File: src/rtl/hash160_pkg.sv
// Shared types and constants for the Hash160 (SHA-256 digest -> RIPEMD-160) scheduler.
package hash160_pkg;

  localparam int unsigned DIGEST_W = 256;
  localparam int unsigned HASH_W   = 160;
  localparam int unsigned BLOCK_W  = 512;

  localparam logic [31:0] PAD_WORD8  = 32'h00000080;
  localparam logic [31:0] LEN_WORD14 = 32'h00000100;

  typedef enum logic [1:0] {
    IDLE,
    ISSUE,
    WAIT,
    RESP
  } state_t;

endpackage

File: src/rtl/ripemd_pad.sv
// Builds the single padded RIPEMD-160 block for a 256-bit message (little-endian words).
module ripemd_pad
  import hash160_pkg::*;
(
  input  logic [DIGEST_W-1:0] digest,
  output logic [BLOCK_W-1:0]  block
);

  // Message byte k sits at digest[255-8k -: 8]; byte 4i+j lands in word i, byte lane j.
  always_comb begin
    block = '0;
    for (int unsigned i = 0; i < 8; i++) begin
      for (int unsigned j = 0; j < 4; j++) begin
        block[32*i + 8*j +: 8] = digest[DIGEST_W - 1 - 8*(4*i + j) -: 8];
      end
    end
    block[32*8  +: 32] = PAD_WORD8;
    block[32*14 +: 32] = LEN_WORD14;
  end

endmodule

File: src/rtl/ripemd_sched.sv
// Two-requester round-robin front end that pads a digest, runs the RIPEMD-160 core and returns the result.
module ripemd_sched
  import hash160_pkg::*;
#(
  parameter int unsigned TIMEOUT = 255
) (
  input  logic                clk,
  input  logic                rst,
  input  logic                req0_valid,
  output logic                req0_ready,
  input  logic [DIGEST_W-1:0] req0_data,
  input  logic                req1_valid,
  output logic                req1_ready,
  input  logic [DIGEST_W-1:0] req1_data,
  output logic                core_valid,
  output logic [BLOCK_W-1:0]  core_block,
  input  logic [HASH_W-1:0]   core_ans,
  input  logic                core_done,
  output logic                resp_valid,
  input  logic                resp_ready,
  output logic [HASH_W-1:0]   resp_digest,
  output logic                resp_id,
  output logic                resp_err
);

  localparam int unsigned CW = $clog2(TIMEOUT + 1);

  state_t               state, state_n;
  logic                 last_grant, grant, any_req, accept;
  logic                 done_q, done_edge, timed_out;
  logic [CW-1:0]        cnt;
  logic [DIGEST_W-1:0]  sel_data;
  logic [BLOCK_W-1:0]   pad_block;

  ripemd_pad u_pad (
    .digest (sel_data),
    .block  (pad_block)
  );

  always_comb begin
    any_req = req0_valid | req1_valid;
    if (req0_valid && req1_valid) grant = ~last_grant;
    else                          grant = ~req0_valid;
    sel_data  = grant ? req1_data : req0_data;
    done_edge = core_done & ~done_q;
    timed_out = (cnt == CW'(TIMEOUT - 1));
  end

  always_comb begin
    state_n    = state;
    req0_ready = 1'b0;
    req1_ready = 1'b0;
    core_valid = 1'b0;
    resp_valid = 1'b0;
    accept     = 1'b0;
    case (state)
      IDLE: begin
        req0_ready = any_req & ~grant;
        req1_ready = any_req & grant;
        if (any_req) begin
          accept  = 1'b1;
          state_n = ISSUE;
        end
      end
      ISSUE: begin
        core_valid = 1'b1;
        state_n    = WAIT;
      end
      WAIT: begin
        if (done_edge || timed_out) state_n = RESP;
      end
      RESP: begin
        resp_valid = 1'b1;
        if (resp_ready) state_n = IDLE;
      end
      default: state_n = IDLE;
    endcase
  end

  always_ff @(posedge clk) begin
    if (rst) begin
      state       <= IDLE;
      last_grant  <= 1'b1;
      done_q      <= 1'b0;
      cnt         <= '0;
      core_block  <= '0;
      resp_digest <= '0;
      resp_err    <= 1'b0;
      resp_id     <= 1'b0;
    end else begin
      state  <= state_n;
      done_q <= core_done;
      if (accept) begin
        last_grant <= grant;
        resp_id    <= grant;
        core_block <= pad_block;
      end
      if (state == ISSUE) cnt <= '0;
      if (state == WAIT) begin
        cnt <= cnt + CW'(1);
        // A completion edge takes priority over a coincident timeout.
        if (done_edge || timed_out) begin
          core_block  <= '0;
          resp_digest <= done_edge ? core_ans : '0;
          resp_err    <= ~done_edge;
        end
      end
    end
  end

endmodule

File: config.mk
export PLATFORM = ihp-sg13g2
export DESIGN_NAME = ripemd_sched
export DESIGN_NICKNAME = d
export VERILOG_FILES = /design/src/rtl/hash160_pkg.sv /design/src/rtl/ripemd_pad.sv /design/src/rtl/ripemd_sched.sv
export SDC_FILE = /design/constraint.sdc
export NUM_CORES = 1
export LEC_CHECK = 0
export BUFFER_PORTS_ARGS = -buffer_cell sg13g2_buf_2
export CORE_AREA = 20 20 440 443
export CTS_CLUSTER_SIZE = 5
export DETAILED_ROUTE_END_ITERATION = 10
export DIE_AREA = 0 0 460 463
export SYNTH_ARGS = -nofsm -noshare
export SYNTH_HDL_FRONTEND = slang
export SYNTH_SLANG_ARGS = --single-unit
File: constraint.sdc
create_clock -name clk -period 2.5 [get_ports clk]
set_clock_uncertainty 0.1 [all_clocks]
set_input_delay 0.375 -clock clk [delete_from_list [all_inputs] [get_ports clk]]
set_output_delay 0.375 -clock clk [all_outputs]
set_load 0.01 [all_outputs]
==> impl_metrics.py <==
metrics = {
    "global_route": {
        "antenna_found_initial": 14,
        "grt_use_total_pct": 13.6,
        "grt_pass1_vias": 33767,
        "grt_pass1_wl_um": 314000,
        "grt-ovfl-total": 0,
        "grt_max_degree": 17,
    },
    "clock_network": {
        "cts_setup_buffers": 0,
        "clock_latency_ns": 0.41,
        "cts_sinks": 686,
        "post_cts_resized": 0,
        "cts_root_buf": "buf_16",
        "numCtsBuffers": 187,
        "clk_path_buf_depth": 4,
        "cts_max_level": 5,
        "cts.hold.buffers_added": 374,
        "cts_tree": "done",
        "cts.reportedPaths.clkPinSlew_ns": 0.02,
    },
    "timing": {
        "relSlewSlack_pct": 70.0,
        "tightest_slew_ns": 0.752,
        "final.setup.tns_ns": 0,
        "finalSetupViolations": 0,
        "max_freq_ghz": 0.439,
        "timing.final.ws_setup_ns": 0.222,
        "period_minus_slack_ns": 2.28,
        "grt_setup_unrepaired": "no",
        "drv_fanout": 1,
        "hold_viol": 0,
        "slew_violations": 0,
        "period_share_pct": 91.1,
    },
    "critical_path": {
        "path_delay_family": "buffers and inverters",
        "crit_fanout": 8,
        "end_kind": "flop",
        "cp-start-kind": "flop",
        "crit_type": "flop to flop",
        "crit_required_ns": 2.68,
        "startpoint": "cnt[5]$_SDFFE_PP0P_",
        "rr_startpoint": "cnt[5]$_SDFFE_PP0P_",
        "cp_common_cell": "buf_1",
        "slowest_stage": "dlygate4sd3_1",
        "reg2reg_slack_ns": 0.22,
        "crit_arrival_ns": 2.46,
        "max_stage_delay_ns": 0.41,
        "crit_buf_inv": 5,
        "crit_chain": "nand4_1 -> or4_1 -> a22oi_1 -> buf_8 -> buf_4 -> buf_1 -> buf_1 -> a221oi_1 -> dlygate4sd3_1",
    },
    "cells_and_area": {
        "mostFrequentLayoutCell": "buf_2",
        "area_delta_synth_final_pct": 59.6,
        "fin_nets": 6538,
        "drive_above_1_share_pct": 27.8,
        "fin_area_um2": 88200,
        "final_cell_mix": "buf_2 (1,408), dfrbpq_1 (686), tiehi (686)",
        "fill_cells": 9728,
    },
    "logic_synthesis": {
        "syn_area_per_cell_um2": 17.9,
        "ys_seq_area_share_pct": 60.8,
        "ys_ff_latch": 686,
        "syn_area_um2": 55300,
        "ys_warn_count": 1,
        "post-synth-top-area-fraction_pct": 60.8,
        "ys_types": 27,
        "yosys.area.top_type": "dfrbpq_1",
        "synth_area_leaders": "dfrbpq_1 (61%), a21oi_1 (7.0%), a221oi_1 (6.7%)",
        "postSynthCellCount": 3083,
    },
    "min_path": {
        "worstHoldPathType": "input pin to flop",
        "hold_start": "req1_data[242]",
    },
    "drt": {
        "detail-route-antenna-nets": 0,
        "first_pass_iters": 5,
        "viasPerCell": 5.85,
        "vias": 34352,
        "drt_wl_total_um": 234000,
        "drc_errors": 0,
        "drtIter0Drc": 2855,
        "wl_per_cell_um": 39.9,
    },
    "die": {
        "io-pin-count": 1356,
        "tap_cells": 0,
        "initial_utilization_pct": 31.4,
        "fp.dieH_um": 463,
        "die-area_um2": 213000,
        "row_count": 111,
        "die_w_um": 460,
        "core_region_area_um2": 176000,
    },
    "power_and_ir_drop": {
        "clkPwrFrac_pct": 42.7,
        "power_switching_mw": 7.71,
        "comb_power_share_pct": 12.6,
        "p_sw_share_pct": 20.6,
        "cellLeakagePower_nw": 6220,
        "pwr-share-seq_pct": 44.7,
        "ir_drop_uv": 9090,
        "power.density_nw_per_um2": 424,
        "p_int_mw": 29.7,
    },
    "placement": {
        "dp_hpwl_um": 191000,
        "pre_cts_ws_ns": 0.443,
        "port_buffers": 1355,
        "routabilityCongestion": 0.668,
        "place_area_um2": 73200,
    },
    "job": {
        "maxCapViolations": 0,
    },
    "outcome": {
        "outcome": "complete, but fails checks",
        "violations": "fanout limit",
    },
}
[area by class of cell]
| cell class | count | area (um^2) | share of cell area, % |
|---|---|---|---|
| Tie cell | 686 | 4980 | 5.64 |
| Multi-Input combinational cell | 1574 | 15500 | 17.6 |
| Antenna cell | 2 | 10.9 | 0.0123 |
| Clock buffer | 198 | 8960 | 10.2 |
| Timing Repair Buffer | 2206 | 22300 | 25.3 |
| Inverter | 519 | 2830 | 3.20 |
| Sequential cell | 686 | 33600 | 38.1 |
| Clock inverter | 1 | 5.44 | 0.00617 |
[logic make-up after synthesis]
kind of cell / share of synthesized area [%]
AO/OA/AOI/OAI: 16.9
XOR/XNOR: 0.0263
buffers and inverters: 11.1
flip-flops: 60.8
multiplexers: 0.131
other: 0.0131
AND/OR/NAND/NOR: 11.0
[worst min-delay path: stages]
cell and delay (ns):
buf_2 0.06, nand2_1 0.05, a221oi_1 0.06
[power groups by stage]
| stage | Clock, mW | Sequential (mW) | Combinational (mW) |
|---|---|---|---|
| after global routing | 16.5 | 16.8 | 5.09 |
| after detailed placement | 0 | 16.8 | 4.02 |
| final | 16.0 | 16.7 | 4.72 |
| after global placement | 0 | 16.8 | 3.99 |
| after floorplan | 0 | 16.8 | 1.74 |
| after CTS | 16.0 | 16.7 | 4.61 |
[state kept, by name, summed over array words and instances (netlist names)]
| register | flops |
|---|---|
| resp_err | 1 |
| last_grant | 1 |
| cnt | 8 |
| state | 2 |
| done_q | 1 |
| resp_id | 1 |
| core_block | 512 |
| resp_digest | 160 |
[synth_stat cells (all sizes together)]
cell and count:
dfrbpq 686, inv 519, a21oi 424, buf 303
nand2 263, nor3 259, a221oi 256, nand3 164
a22oi 161, nor2 12, nand2b 9, and2 5
mux2 4, nor2b 3, o21ai 3, a21o 2
nand3b 2, nand4 2, or2 2, nor4 1
or4 1, tiehi 1, xnor2 1
[path summary, 6_finish.rpt]
check,endpoint,cells after the start
setup reg to reg,core_block[85]$_SDFF_PP0_,9
hold / removal,core_block[10]$_SDFF_PP0_,3
setup / recovery,core_block[85]$_SDFF_PP0_,9
hold reg to reg,core_block[382]$_SDFF_PP0_,2
[through the flow]
step                total power [mW]  std cells  utilization (%)  hold slack (ns)
floorplan                       18.5       3768                -            0.178
detailed placement              20.8       5297             41.6            0.164
CTS                             37.3       5870             50.1         0.000474
global placement                20.8       5297             41.6            0.163
global route                    38.4       5872             50.1          0.00411
finish                          37.4       5872             50.1           0.0809
[per-layer routing]
layer | GRT usage (%) | routed length [um] | vias up
Metal2 | 32.2 | 112000 | 16410
Metal1 | - | - | 16090
Metal5 | 0.0462 | 744 | -
Metal3 | 21.9 | 105000 | 1770
Metal4 | 1.29 | 16200 | 82
Power figures use the tool's default switching activity.
